--- config.mk ---
export PLATFORM = asap7
export DESIGN_NAME = demux_stream
export DESIGN_NICKNAME = d
export VERILOG_FILES = /design/src/rtl/demux_stream.sv
export SDC_FILE = /design/constraint.sdc
export NUM_CORES = 1
export LEC_CHECK = 0
export BUFFER_PORTS_ARGS = -buffer_cell BUFx2_ASAP7_75t_R
export CAP_MARGIN = 20
export CORE_ASPECT_RATIO = 1.25
export CORE_MARGIN = 1.2
export CORE_UTILIZATION = 55
export CORNER = TC
export DETAILED_ROUTE_END_ITERATION = 12
export GPL_ROUTABILITY_DRIVEN = 0
export PLACE_DENSITY = 0.95
export SYNTH_ARGS = -nofsm -noshare
export SYNTH_HDL_FRONTEND = slang
export SYNTH_SLANG_ARGS = --single-unit
--- constraint.sdc ---
# times in ps, capacitances in fF
create_clock -name clk -period 620 [get_ports clk]
set_input_delay 31 -clock clk [delete_from_list [all_inputs] [get_ports clk]]
set_output_delay 31 -clock clk [all_outputs]
set_load 5 [all_outputs]
--- src/rtl/demux_stream.sv ---
// Registered packet-locked stream demultiplexer: one valid/ready source fans out
// to 2**SEL_WIDTH consumers, each with a one-entry output register.
module demux_stream #(
    parameter int SEL_WIDTH  = 2,
    parameter int DATA_WIDTH = 8,
    localparam int N = 2 ** SEL_WIDTH
) (
    input  logic                    clk,
    input  logic                    rst,
    input  logic                    in_valid,
    output logic                    in_ready,
    input  logic [SEL_WIDTH-1:0]    in_sel,
    input  logic [DATA_WIDTH-1:0]   in_data,
    input  logic                    in_last,
    output logic [N-1:0]            out_valid,
    input  logic [N-1:0]            out_ready,
    output logic [DATA_WIDTH*N-1:0] outputs,
    output logic [N-1:0]            out_last
);

    typedef enum logic {IDLE, BUSY} state_t;

    state_t               state_reg, state_next;
    logic [SEL_WIDTH-1:0] cur_sel_reg, cur_sel_next;
    logic [SEL_WIDTH-1:0] target;
    logic                 accept;

    // in_sel only matters on the first beat; later beats follow the locked route.
    assign target   = (state_reg == IDLE) ? in_sel : cur_sel_reg;
    assign in_ready = ~rst & (~out_valid[target] | out_ready[target]);
    assign accept   = in_valid & in_ready;

    always_comb begin
        state_next   = state_reg;
        cur_sel_next = cur_sel_reg;
        if (accept) begin
            cur_sel_next = target;
            state_next   = in_last ? IDLE : BUSY;
        end
    end

    always_ff @(posedge clk) begin
        if (rst) begin
            state_reg   <= IDLE;
            cur_sel_reg <= '0;
        end else begin
            state_reg   <= state_next;
            cur_sel_reg <= cur_sel_next;
        end
    end

    genvar gi;
    generate
        for (gi = 0; gi < N; gi++) begin : g_ch
            logic                  load;
            logic                  valid_reg;
            logic                  last_reg;
            logic [DATA_WIDTH-1:0] data_reg;

            assign load = accept & (target == SEL_WIDTH'(gi));

            // A load wins over a drain so a draining slot can be refilled in the same cycle.
            always_ff @(posedge clk) begin
                if (rst) begin
                    valid_reg <= 1'b0;
                    last_reg  <= 1'b0;
                    data_reg  <= '0;
                end else if (load) begin
                    valid_reg <= 1'b1;
                    last_reg  <= in_last;
                    data_reg  <= in_data;
                end else if (valid_reg & out_ready[gi]) begin
                    valid_reg <= 1'b0;
                end
            end

            assign out_valid[gi]                            = valid_reg;
            assign out_last[gi]                             = last_reg;
            assign outputs[DATA_WIDTH*gi +: DATA_WIDTH]     = data_reg;
        end
    endgenerate

endmodule
=== After elaboration in Yosys (flattened, before gate mapping) ===
Index checks and enable logic that the tools add are counted.

* Magnitude comparators: 1
* Equality and inequality tests: 3
* Muxes and demuxes: 14
* Bitwise operators: 13
* Reduce and logical (&&, ||, !) cells: 5

{| class="wikitable"
|+ Operators with widths
! operator !! count
|-
| 2-to-1 mux 1 bit || 11
|-
| bitwise AND 1 bit || 10
|-
| nonzero test 2 bit || 4
|-
| binary-select mux 1 bit (select 2 bit) || 2
|-
| == test 2 bit, second input constant || 2
|-
| less-than comparator 2 x 3 -> 1 bit, second input constant || 1
|-
| == test 2 x 1 -> 1 bit, second input constant || 1
|-
| zero test 2 bit || 1
|-
| 2-to-1 mux 2 bit || 1
|-
| inverter 1 bit || 2
|-
| bitwise OR 1 bit || 1
|}

* Flip-flop bits (word level): 43
* Bits of input ports: 18
* Output and inout bits: 41
* Word-level logic and storage cells: 50

=== Logic depth before layout (Yosys ltp) ===
Gate-level depths: netlist of run 1.

* Word-level depth: 9
* Mapped depth: 7
* Depth with buffers taken out: 5

=== Worst setup path after synthesis of run 1 ===
No wires, ideal clock.

* Path type: reg2reg
* Start point: register state_reg
* End point: register g_ch[3].data_reg[0]
* Setup time: 20.1 ps
* Arrival time: 223.3 ps
* Setup slack: 376.6 ps
* Cell stages (with the launch flop): 8
* Buffers on the path: 2
* Clock period less this slack: 243.4 ps
* Cells stage by stage: DFFHQNx1 > BUFx6f > OR2x6 > NAND2x1 > AND4x2 > BUFx6f > OR2x2 > OA211x2

* Longest elaborated chain between the ends: 8

{| class="wikitable"
|+ RTL lines
! what !! RTL line !! source
|-
| start, declared || 23 || <nowiki>state_t state_reg, state_next;</nowiki>
|-
| start signal, assigned || 47 || <nowiki>state_reg <= state_next;</nowiki>
|-
| 2-to-1 mux 2 bit (*) || 29 || <nowiki>assign target = (state_reg == IDLE) ? in_sel : cur_sel_reg;</nowiki>
|-
| binary-select mux 1 bit (select 2 bit) || 30 || <nowiki>assign in_ready = ~rst & (~out_valid[target] | out_ready[target]);</nowiki>
|-
| 2-to-1 mux 1 bit (implied by the code) || 30 ||
|-
| inverter 1 bit || 30 ||
|-
| bitwise OR 1 bit || 30 ||
|-
| bitwise AND 1 bit || 30 ||
|-
| bitwise AND 1 bit || 31 || <nowiki>assign accept = in_valid & in_ready;</nowiki>
|-
| bitwise AND 1 bit (*) || 60 || <nowiki>assign load = accept & (target == SEL_WIDTH'(gi));</nowiki>
|-
| end signal, assigned || 71 || <nowiki>data_reg <= in_data;</nowiki>
|-
| end, declared || 58 || <nowiki>logic [DATA_WIDTH-1:0] data_reg;</nowiki>
|}

Mark *: on every way between the ends. The rest lies on a longest branch, timed or not. The select of a mux whose other input is x is not followed.
A chain may end at the register's enable or synchronous reset.

=== Worst setup path after layout of run 1 ===
* Start point: register state_reg
* End point: output port in_ready

* Longest elaborated chain between the ends: 6

{| class="wikitable"
|+ RTL lines
! what !! RTL line !! source
|-
| 2-to-1 mux 2 bit (*) || 29 ||
|-
| binary-select mux 1 bit (select 2 bit) || 30 ||
|-
| 2-to-1 mux 1 bit (implied by the code) || 30 ||
|-
| inverter 1 bit || 30 ||
|-
| bitwise OR 1 bit (*) || 30 ||
|-
| bitwise AND 1 bit (*) || 30 ||
|-
| end, declared || 11 || <nowiki>output logic in_ready,</nowiki>
|}

Marked as above.

==> results of run 1 <==
[cells by family (layout without fill, tap and decap cells)]
kind of cell / after synthesis / in the layout / synth area share, %
buf+inv: 63 / 120 / 15.1
compound gates: 49 / 49 / 18.2
flops: 43 / 43 / 42.3
simple gates: 60 / 60 / 24.5
[worst reg2reg max path, stage delays in order, from the launching register on]
cell and delay, ps:
DFFHQNx1 96, OR2x6 41, AND2x2 22, AND4x2 71, NOR3x1 42, AO21x2 32
[area by class of cell]
class,count,area [µm²],area share [%]
inverter,43,1.95,5.59
clock buffer,8,1.08,3.09
tap,58,1.69,4.84
sequential,43,12.5,35.9
timing repair buffer,69,5.03,14.4
multi-input combinational,109,12.6,36.2
[layer usage]
layer / global-route usage, % / vias to the layer above / wire length (µm) / part of all wire, %
M6: 0 / 0 / 0 / 0
M3: 14.1 / 117 / 246 / 48
M5: 2.64 / 0 / 23 / 4.5
M4: 3.73 / 30 / 59 / 12
M1: - / 798 / - / -
M2: 13.7 / 985 / 183 / 36
M7: 0 / - / 0 / 0
[power by group through the flow]
stage                     sequential (W)  clock (W)  combinational (W)
final                          0.0000900  0.0000593          0.0000302
after global routing           0.0000902  0.0000620          0.0000317
after CTS                      0.0000900  0.0000595          0.0000304
after detailed placement       0.0000938          0          0.0000293
after global placement         0.0000937          0          0.0000290
after floorplan                0.0000931          0          0.0000250
[cell usage in the layout, fill, tap and decap left out, types with 2 or more instances in the layout]
cell type and n:
OA21x2 3, DFFHQNx1 43, AND4x1 3, OR2x2 19
NAND2x2 2, OR4x1 2, AND2x2 2, NOR2x1 4
AOI211x1 2, AOI21x1 2, NOR3x1 19, BUFx2 75
OA211x2 17, AND4x2 3, AO21x2 20, INVx1 41
AND3x1 2, AO21x1 4
[per-stage QoR]
| step | std cells | util (%) | worst slack, ps | hold slack, ps |
|---|---|---|---|---|
| floorplan | 215 | - | 377 | 39.2 |
| global placement | 311 | 65.1 | 232 | 62.3 |
| detailed placement | 311 | 65.1 | 226 | 63.2 |
| CTS | 329 | 68.7 | 270 | 1.31 |
| global route | 330 | 68.9 | 259 | 0.166 |
| finish | 330 | 68.9 | 272 | 2.45 |
[worst max path at each step]
stage	from	end	slack [ps]	cells past startpoint
4_1_cts	state_reg$_SDFFE_PP0P_	in_ready	270	5
3_3_place_gp	rst	g_ch[2].data_reg[2]$_SDFFE_PP0P_	232	6
3_5_place_dp	rst	g_ch[0].last_reg$_SDFFE_PP0P_	226	6
2_1_floorplan	state_reg$_SDFFE_PP0P_	g_ch[3].data_reg[0]$_SDFFE_PP0P_	377	7
6_report	state_reg$_SDFFE_PP0P_	in_ready	272	5
5_1_grt	state_reg$_SDFFE_PP0P_	in_ready	259	5
==> flow_metrics.env, run 1 <==
export IMPL_yosys_area_top_type_share_pct=42.3
export IMPL_clk_pin_slew_ps=37
export IMPL_ys_top_cells_by_area="DFFHQNx1 42%, NOR3x1 10%, AO21x2 6.9%, OA211x2 6.7%, INVx1 6.1%"
export IMPL_stdcell_area_um2=34.9
export IMPL_layout_nets=289
export IMPL_dr_first_iter_drc_count=38
export IMPL_worstSetupPathType="flip-flop to output port"
export IMPL_grt_max_degree=26
export IMPL_drc_errors=0
export IMPL_largest_register_ffs=32
export IMPL_r2r_end="g_ch[0].last_reg$_SDFFE_PP0P_"
export IMPL_hold_path_cell_count=3
export IMPL_cts_buffers=5
export IMPL_diodes=0
export IMPL_worstPathCellList="AND2x2 > OR4x1 > AO21x2 > AND3x1 > BUFx2"
export IMPL_yosysSeqAreaShare_pct=42.3
export IMPL_clock_power_share_pct=33.0
export IMPL_hold_buffers=10
export IMPL_period_needed_ps=348
export IMPL_wl_per_cell_um=1.55
export IMPL_cp_end_kind="output port"
export IMPL_cts_setup_buffers=0
export IMPL_async_flop_share_pct=0
export IMPL_status="complete, no violations"
export IMPL_power_leakage_nw=33.3
export IMPL_ir_drop_mv=1.43
export IMPL_syn_inst=215
export IMPL_grt_pass1_wl_um=848
export IMPL_hold_violations=0
export IMPL_synth_area_um2=29.6
export IMPL_synth_top_area_cell="DFFHQNx1"
export IMPL_drv_cap=0
export IMPL_r2r_cells=5
export IMPL_finClkSkew_ps=4.35
export IMPL_slew_viol_final=0
export IMPL_seqPwrFrac_pct=50.1
export IMPL_nFillCells=274
export IMPL_ioPinCount=59
export IMPL_startpoint_type="flip-flop"
export IMPL_cp_required_ps=589
export IMPL_combPwrFrac_pct=16.8
export IMPL_p_int_w=0.000133
export IMPL_io_buffers=58
export IMPL_areaGrowthSynthToFinish_pct=17.9
export IMPL_r2r_start="state_reg$_SDFFE_PP0P_"
export IMPL_cts_resized=0
export IMPL_die_h_um=10.6
export IMPL_synth_warning_count=1
export IMPL_ys_ff_latch=43
export IMPL_layout_drive_gt1_share_pct=54.4
export IMPL_dieArea_um2=95.1
export IMPL_insertion_delay_ps=54
export IMPL_period_share_pct=56.1
export IMPL_cp_slowest_cell="DFFHQNx1"
export IMPL_worstHoldStart="out_ready[2]"
export IMPL_ys_flop_type="DFFHQNx1"
export IMPL_worst_path_buf_inv=1
export IMPL_die_x_um=8.97
export IMPL_worst_pin_slew_ps=155
export IMPL_avgSynthCellArea_um2=0.138
export IMPL_cellPowerDensity_nw_per_um2=5140
export IMPL_design_core_area_um2=50.7
export IMPL_min_to="g_ch[2].valid_reg$_SDFFE_PP0P_"
export IMPL_switching_share_pct=26.2
export IMPL_setup_violations=0
export IMPL_first_pass_iters=4
export IMPL_reg2reg_setup_slack_ps=319
export IMPL_initial_utilization_pct=58.4
export IMPL_placed_area_um2=33.1
export IMPL_place_hpwl_um=408
export IMPL_grt_use_total_pct=7.01
export IMPL_min_path_type="input port to flip-flop"
export IMPL_rsz0062_at_grt="false"
export IMPL_vias=1930
export IMPL_fmax_ghz=2.88
export IMPL_power_w=0.000180
export IMPL_synth_fp_nets=233
export IMPL_switchingPower_w=0.0000469
export IMPL_ys_types=27
export IMPL_yosysMostFrequentCell="DFFHQNx1"
export IMPL_cts_sinks=43
export IMPL_htreeDepth=2
export IMPL_clockRootBuffer="BUFx2"
export IMPL_core_rowCount=29
export IMPL_fin_tns_setup_ps=0
export IMPL_grt_pass1_vias=1870
export IMPL_grt_overflow=0
export IMPL_crit_fanout=8
export IMPL_synth_common_cells="43 x DFFHQNx1, 41 x INVx1, 20 x AO21x2, 19 x NOR3x1, 19 x OR2x2"
export IMPL_crit_family="simple AND/OR/NAND/NOR gates"
export IMPL_cts_buffer_depth=2
export IMPL_vias_per_cell=5.85
export IMPL_worst_endpoint_arrival_ps=317
export IMPL_maxSlewHeadroom_pct=51.7
export IMPL_ant_nets=0
export IMPL_routed_wirelength_um=512
export IMPL_cts_tree="done"
export IMPL_slowest_delay_ps=92
Note: power is estimated with default switching activity, not from simulation.
==> inputs of run 2 (changes only) <==
--- a/config.mk
+++ b/config.mk
@@ -5,15 +5,16 @@
 export SDC_FILE = /design/constraint.sdc
 export NUM_CORES = 1
 export LEC_CHECK = 0
+export ABC_AREA = 1
 export BUFFER_PORTS_ARGS = -buffer_cell BUFx2_ASAP7_75t_R
 export CAP_MARGIN = 20
 export CORE_ASPECT_RATIO = 1.25
 export CORE_MARGIN = 1.2
-export CORE_UTILIZATION = 55
+export CORE_UTILIZATION = 51
 export CORNER = TC
 export DETAILED_ROUTE_END_ITERATION = 12
 export GPL_ROUTABILITY_DRIVEN = 0
-export PLACE_DENSITY = 0.95
+export PLACE_DENSITY = 0.91
 export SYNTH_ARGS = -nofsm -noshare
 export SYNTH_HDL_FRONTEND = slang
 export SYNTH_SLANG_ARGS = --single-unit
==> constraint.sdc (replaced) <==
# times in ps, capacitances in fF
create_clock -name clk -period 290 [get_ports clk]
set_input_delay 14.5 -clock clk [delete_from_list [all_inputs] [get_ports clk]]
set_output_delay 14.5 -clock clk [all_outputs]
set_load 5 [all_outputs]
==> flow_metrics.env, run 2 <==
export IMPL_status="complete, but fails checks"
export IMPL_violations="negative setup slack"
export IMPL_cts_sinks=43
export IMPL_avgSynthCellArea_um2=0.131
export IMPL_ys_ff_latch=43
export IMPL_min_path_type="input port to flip-flop"
export IMPL_ir_drop_mv=2.44
export IMPL_cellPowerDensity_nw_per_um2=8500
export IMPL_dr_first_iter_drc_count=22
export IMPL_cts_buffer_depth=2
export IMPL_wl_per_cell_um=1.60
export IMPL_grt_pass1_wl_mm=1.21
export IMPL_fmax_ghz=3.14
export IMPL_hold_violations=0
export IMPL_final_instance_count_excl_fill=468
export IMPL_routed_wirelength_um=749
export IMPL_period_share_pct=110
export IMPL_period_needed_ps=318
export IMPL_m3_wirelength_um=414
export IMPL_synth_warning_count=1
export IMPL_initial_utilization_pct=52.8
export IMPL_ant_nets=0
export IMPL_worst_endpoint_arrival_ps=361
export IMPL_layout_drive_gt1_share_pct=50.5
export IMPL_switchingPower_w=0.000140
export IMPL_crit_fanout=8
export IMPL_insertion_delay_ps=54
export IMPL_finClkSkew_ps=4.29
export IMPL_combPwrFrac_pct=31.7
export IMPL_areaGrowthSynthToFinish_pct=27.9
export IMPL_yosysSeqAreaShare_pct=32.5
export IMPL_syn_inst=294
export IMPL_dp_cells=435
export IMPL_seqPwrFrac_pct=45.5
export IMPL_fin_ws_ps=-28.0
export IMPL_wl_m4_um=63
export IMPL_slew_viol_final=0
export IMPL_wl_m2_um=251
export IMPL_cts_buffers=5
export IMPL_synth_fp_nets=312
export IMPL_crit_family="buffers and inverters"
export IMPL_cts_tree="done"
export IMPL_worstSetupPathType="flip-flop to flip-flop"
export IMPL_critical_path_most_common_cell="BUFx6f"
export IMPL_stdcell_area_um2=49.3
export IMPL_layout_nets=415
export IMPL_grt_use_total_pct=7.62
export IMPL_grt_max_degree=35
export IMPL_drc_errors=0
export IMPL_worst_path_buf_inv=4
export IMPL_fin_tns_setup_ps=-1000
export IMPL_nFillCells=350
export IMPL_crit_start="state_reg$_SDFFE_PP0P_"
export IMPL_yosys_area_top_type_share_pct=32.5
export IMPL_die_h_um=12.1
export IMPL_setup_violations=44
export IMPL_cp_end_kind="flip-flop"
export IMPL_largest_register_ffs=32
export IMPL_final_common_cell="BUFx2"
export IMPL_r2r_start="state_reg$_SDFFE_PP0P_"
export IMPL_startpoint_type="flip-flop"
export IMPL_first_pass_iters=2
export IMPL_cp_required_ps=333
export IMPL_die_x_um=10.2
export IMPL_maxSlewHeadroom_pct=71.2
export IMPL_clock_power_share_pct=22.8
export IMPL_place_hpwl_um=568
export IMPL_core_rowCount=35
export IMPL_rsz0062_at_grt="true"
export IMPL_async_flop_share_pct=0
export IMPL_grt_overflow=0
export IMPL_cp_slowest_cell="DFFHQNx1"
export IMPL_fin_util_pct=67.6
export IMPL_vias_per_cell=5.66
export IMPL_io_buffers=58
export IMPL_diodes=0
export IMPL_switching_share_pct=33.3
export IMPL_htreeDepth=2
export IMPL_grt_pass1_vias=2655
export IMPL_vias=2651
export IMPL_worst_pin_slew_ps=92.3
export IMPL_synth_area_um2=38.6
export IMPL_yosysMostFrequentCell="INVx1"
export IMPL_ioPinCount=59
export IMPL_ys_top_cells_by_area="DFFHQNx1 33%, OAI21x1 15%, NOR2x2 12%, AND2x2 6.8%, AOI21x1 6.4%"
export IMPL_clockRootBuffer="BUFx2"
export IMPL_placed_area_um2=45.6
export IMPL_power_leakage_nw=47.5
export IMPL_ys_types=19
export IMPL_clk_pin_slew_ps=39
export IMPL_mostFrequentLayoutCells="78 x BUFx2, 54 x INVx1, 50 x OAI21x1"
export IMPL_ys_flop_type="DFFHQNx1"
export IMPL_design_core_area_um2=73.0
export IMPL_p_int_w=0.000279
export IMPL_worstHoldStart="rst"
export IMPL_power_w=0.000419
export IMPL_dieArea_um2=123
export IMPL_slowest_delay_ps=63
export IMPL_synth_common_cells="54 x INVx1, 50 x OAI21x1, 43 x DFFHQNx1, 33 x NOR2x2, 30 x AND2x2"
export IMPL_worstPathCellList="BUFx6f > BUFx6f > NAND2x1 > AOI21x1 > OAI21x1 > NAND2x1 > AOI21x1 > BUFx6f > BUFx3 > NAND3x2 > AND2x2 > NOR2x2"
export IMPL_synth_top_area_cell="DFFHQNx1"
export IMPL_drv_cap=0
## run 2: cell families (layout without fill, tap and decap cells)
kind of cell / after synthesis / in the layout / share of synthesized area [%]
simple gates: 103 / 104 / 32.1
buf+inv: 76 / 179 / 13.6
compound gates: 72 / 72 / 21.7
flops: 43 / 43 / 32.5
## run 2: power groups by stage
stage | Sequential (W) | Clock, W | Combinational, W
final | 0.000191 | 0.0000956 | 0.000133
after global routing | 0.000191 | 0.000101 | 0.000138
after CTS | 0.000191 | 0.0000959 | 0.000131
after detailed placement | 0.000199 | 0 | 0.000123
after global placement | 0.000199 | 0 | 0.000122
after floorplan | 0.000198 | 0 | 0.0000943
## run 2: timing repair
item | 4_1_cts | 5_1_grt
cloned | 3 | 1
pin swaps | 53 | 7
resized for setup | 18 | 4
hold buffers | 14 | 0
endpoints found under the hold margin | 41 | 0
setup endpoints to repair | 44 | 44
setup buffers | 5 | 2
## run 2: worst paths after layout
path	endpoint	slack (ps)	cells after the start
max	g_ch[3].data_reg[6]$_SDFFE_PP0P_	-28	12
max reg2reg	g_ch[3].data_reg[6]$_SDFFE_PP0P_	-28	12
min	g_ch[3].valid_reg$_SDFFE_PP0P_	2	3
min reg2reg	g_ch[2].last_reg$_SDFFE_PP0P_	62	3
## run 2: area by class of cell
| class | count | area [µm²] | share of cell area [%] |
|---|---|---|---|
| Clock buffer | 8 | 0.714 | 1.45 |
| Inverter | 56 | 2.52 | 5.12 |
| Multi-Input combinational cell | 176 | 21.3 | 43.2 |
| Sequential cell | 43 | 12.5 | 25.4 |
| Tap cell | 70 | 2.04 | 4.14 |
| Timing Repair Buffer | 115 | 10.2 | 20.7 |
## run 2: per-layer routing
layer	share of wire, %	up-vias	global-route usage (%)
M5	2.5	0	1.66
M7	0	-	0
M4	8.4	29	2.78
M6	0	0	0
M1	-	1090	-
M2	34	1406	14.5
M3	55	126	17.6
## run 2: stage by stage
stage	hold WS, ps	setup WS, ps
global placement	52.1	-21.2
global route	1.63	-41.5
detailed placement	52.9	-29.2
CTS	2.96	-26.6
finish	2.25	-28.0
floorplan	23.1	-33.8
## run 2: worst min-delay path, cell delays in order
cell and delay [ps]:
BUFx2 13, BUFx2 34, AOI21x1 14
==> inputs of run 3 (changes only) <==
--- a/config.mk
+++ b/config.mk
@@ -15,6 +15,7 @@
 export DETAILED_ROUTE_END_ITERATION = 12
 export GPL_ROUTABILITY_DRIVEN = 0
 export PLACE_DENSITY = 0.91
+export SKIP_LAST_GASP = 1
 export SYNTH_ARGS = -nofsm -noshare
 export SYNTH_HDL_FRONTEND = slang
 export SYNTH_SLANG_ARGS = --single-unit
==> flow_metrics.env, run 3 (synthesis gave the netlist of run 2 again) <==
export IMPL_status="complete, but fails checks"
export IMPL_violations="negative setup slack"
export IMPL_layout_nets=415
export IMPL_grt_max_degree=35
export IMPL_reg2reg_setup_slack_ps=-28
export IMPL_insertion_delay_ps=54
export IMPL_ant_nets=0
export IMPL_period_share_pct=110
export IMPL_final_common_cell="BUFx2"
export IMPL_maxSlewHeadroom_pct=71.1
export IMPL_cts_sinks=43
export IMPL_vias_per_cell=5.69
export IMPL_grt_most_used_layer="M3"
export IMPL_cellPowerDensity_nw_per_um2=8500
export IMPL_r2r_end="g_ch[3].data_reg[7]$_SDFFE_PP0P_"
export IMPL_layout_drive_gt1_share_pct=50.5
export IMPL_dieArea_um2=123
export IMPL_worst_endpoint_arrival_ps=360
export IMPL_worstHoldStart="rst"
export IMPL_use_m2_pct=14.5
export IMPL_drc_errors=0
export IMPL_slew_viol_final=0
export IMPL_place_hpwl_um=568
export IMPL_cp_end_kind="flip-flop"
export IMPL_use_m4_pct=2.78
export IMPL_wl_per_cell_um=1.60
export IMPL_gr_usage_m3_pct=17.6
export IMPL_ir_drop_mv=2.44
export IMPL_min_to="g_ch[3].valid_reg$_SDFFE_PP0P_"
export IMPL_worst_pin_slew_ps=92.4
export IMPL_mostFrequentLayoutCells="78 x BUFx2, 54 x INVx1, 50 x OAI21x1"
export IMPL_crit_fanout=8
export IMPL_nFillCells=350
export IMPL_cts_buffer_depth=2
export IMPL_finClkSkew_ps=4.35
export IMPL_dr_first_iter_drc_count=18
export IMPL_setup_violations=44
export IMPL_startpoint_type="flip-flop"
export IMPL_diodes=0
export IMPL_grt_pass1_vias=2655
export IMPL_period_needed_ps=318
export IMPL_drv_cap=0
export IMPL_die_h_um=12.1
export IMPL_fmax_ghz=3.15
export IMPL_cp_required_ps=333
export IMPL_ioPinCount=59
export IMPL_whs_ps=2.32
export IMPL_htreeDepth=2
export IMPL_clk_pin_slew_ps=39
export IMPL_areaGrowthSynthToFinish_pct=27.9
export IMPL_grt_overflow=0
export IMPL_clockRootBuffer="BUFx2"
export IMPL_power_w=0.000419
export IMPL_grt_pass1_wl_mm=1.21
export IMPL_fin_util_pct=67.6
export IMPL_vias=2663
export IMPL_fin_ws_ps=-27.7
export IMPL_cts_tree="done"
export IMPL_initial_utilization_pct=52.8
export IMPL_grt_use_total_pct=7.62
export IMPL_hold_violations=0
export IMPL_r2r_start="state_reg$_SDFFE_PP0P_"
export IMPL_largest_register_ffs=32
export IMPL_core_rowCount=35
export IMPL_routed_wirelength_um=749
export IMPL_power_leakage_nw=47.5
export IMPL_min_path_type="input port to flip-flop"
export IMPL_design_core_area_um2=73.0
export IMPL_io_buffers=58
export IMPL_die_x_um=10.2
export IMPL_rsz0062_at_grt="true"
export IMPL_r2r_cells=12
export IMPL_first_pass_iters=2
export IMPL_hold_path_cell_count=3
export IMPL_cts_buffers=5
export IMPL_worstSetupPathType="flip-flop to flip-flop"
[run 3: cell counts in the layout (fill, tap and decap cells not counted)]
Identical to the previous run, type by type.
[run 3: cell type report]
class,count,area [µm²],area share (%)
timing repair buffer,115,10.2,20.7
tap,70,2.04,4.14
multi-input combinational,176,21.3,43.2
inverter,56,2.52,5.12
clock buffer,8,0.714,1.45
sequential,43,12.5,25.4
[run 3: worst max-delay path by stage]
stage / from / endpoint / slack, ps
after floorplan: state_reg$_SDFFE_PP0P_ / g_ch[1].data_reg[6]$_SDFFE_PP0P_ / -34
after global placement: state_reg$_SDFFE_PP0P_ / g_ch[3].data_reg[5]$_SDFFE_PP0P_ / -21
after detailed placement: state_reg$_SDFFE_PP0P_ / g_ch[3].data_reg[7]$_SDFFE_PP0P_ / -29
after CTS: state_reg$_SDFFE_PP0P_ / g_ch[3].data_reg[7]$_SDFFE_PP0P_ / -27
after global routing: state_reg$_SDFFE_PP0P_ / g_ch[0].data_reg[0]$_SDFFE_PP0P_ / -41
final: state_reg$_SDFFE_PP0P_ / g_ch[3].data_reg[7]$_SDFFE_PP0P_ / -28
[run 3: metrics by stage]
stage,area [µm²],setup TNS [ps],std cells,setup WS (ps)
6_report,49.3,-998,468,-27.7
5_1_grt,49.3,-1652,468,-41.5
4_1_cts,48.7,-989,465,-26.6
3_5_place_dp,45.6,-806,435,-29.2
3_3_place_gp,45.6,-569,435,-21.2
2_1_floorplan,38.5,-1232,294,-33.8
[run 3: repair_timing]
| item | in CTS | in global routing |
|---|---|---|
| setup endpoints to repair | 44 | 44 |
| setup buffers | 5 | 2 |
| hold buffers | 14 | 0 |
| resized for setup | 18 | 4 |
| endpoints found under the hold margin | 41 | 0 |
| cloned | 3 | 1 |
| pin swaps | 51 | 7 |
[run 3: worst max-delay path: stages, from the launching register on]
cell and delay, ps:
DFFHQNx1 63, BUFx6f 28, BUFx6f 20, NAND2x1 22, AOI21x1 18, OAI21x1 16, NAND2x1 11, AOI21x1 15
BUFx6f 30, BUFx3 24, NAND3x2 17, AND2x2 30, NOR2x2 10
[run 3: metal layers]
layer / vias up / wire length, µm
M1: 1090 / -
M2: 1415 / 250
M3: 129 / 414
M4: 29 / 65
M5: 0 / 19
M6: 0 / 0
M7: - / 0
[run 3: power breakdown]
part	switching (W)	internal, W	leakage [nW]
Sequential	0.00000504	0.000186	9.52
Clock	0.0000568	0.0000387	0.784
Combinational	0.0000778	0.0000552	37.2
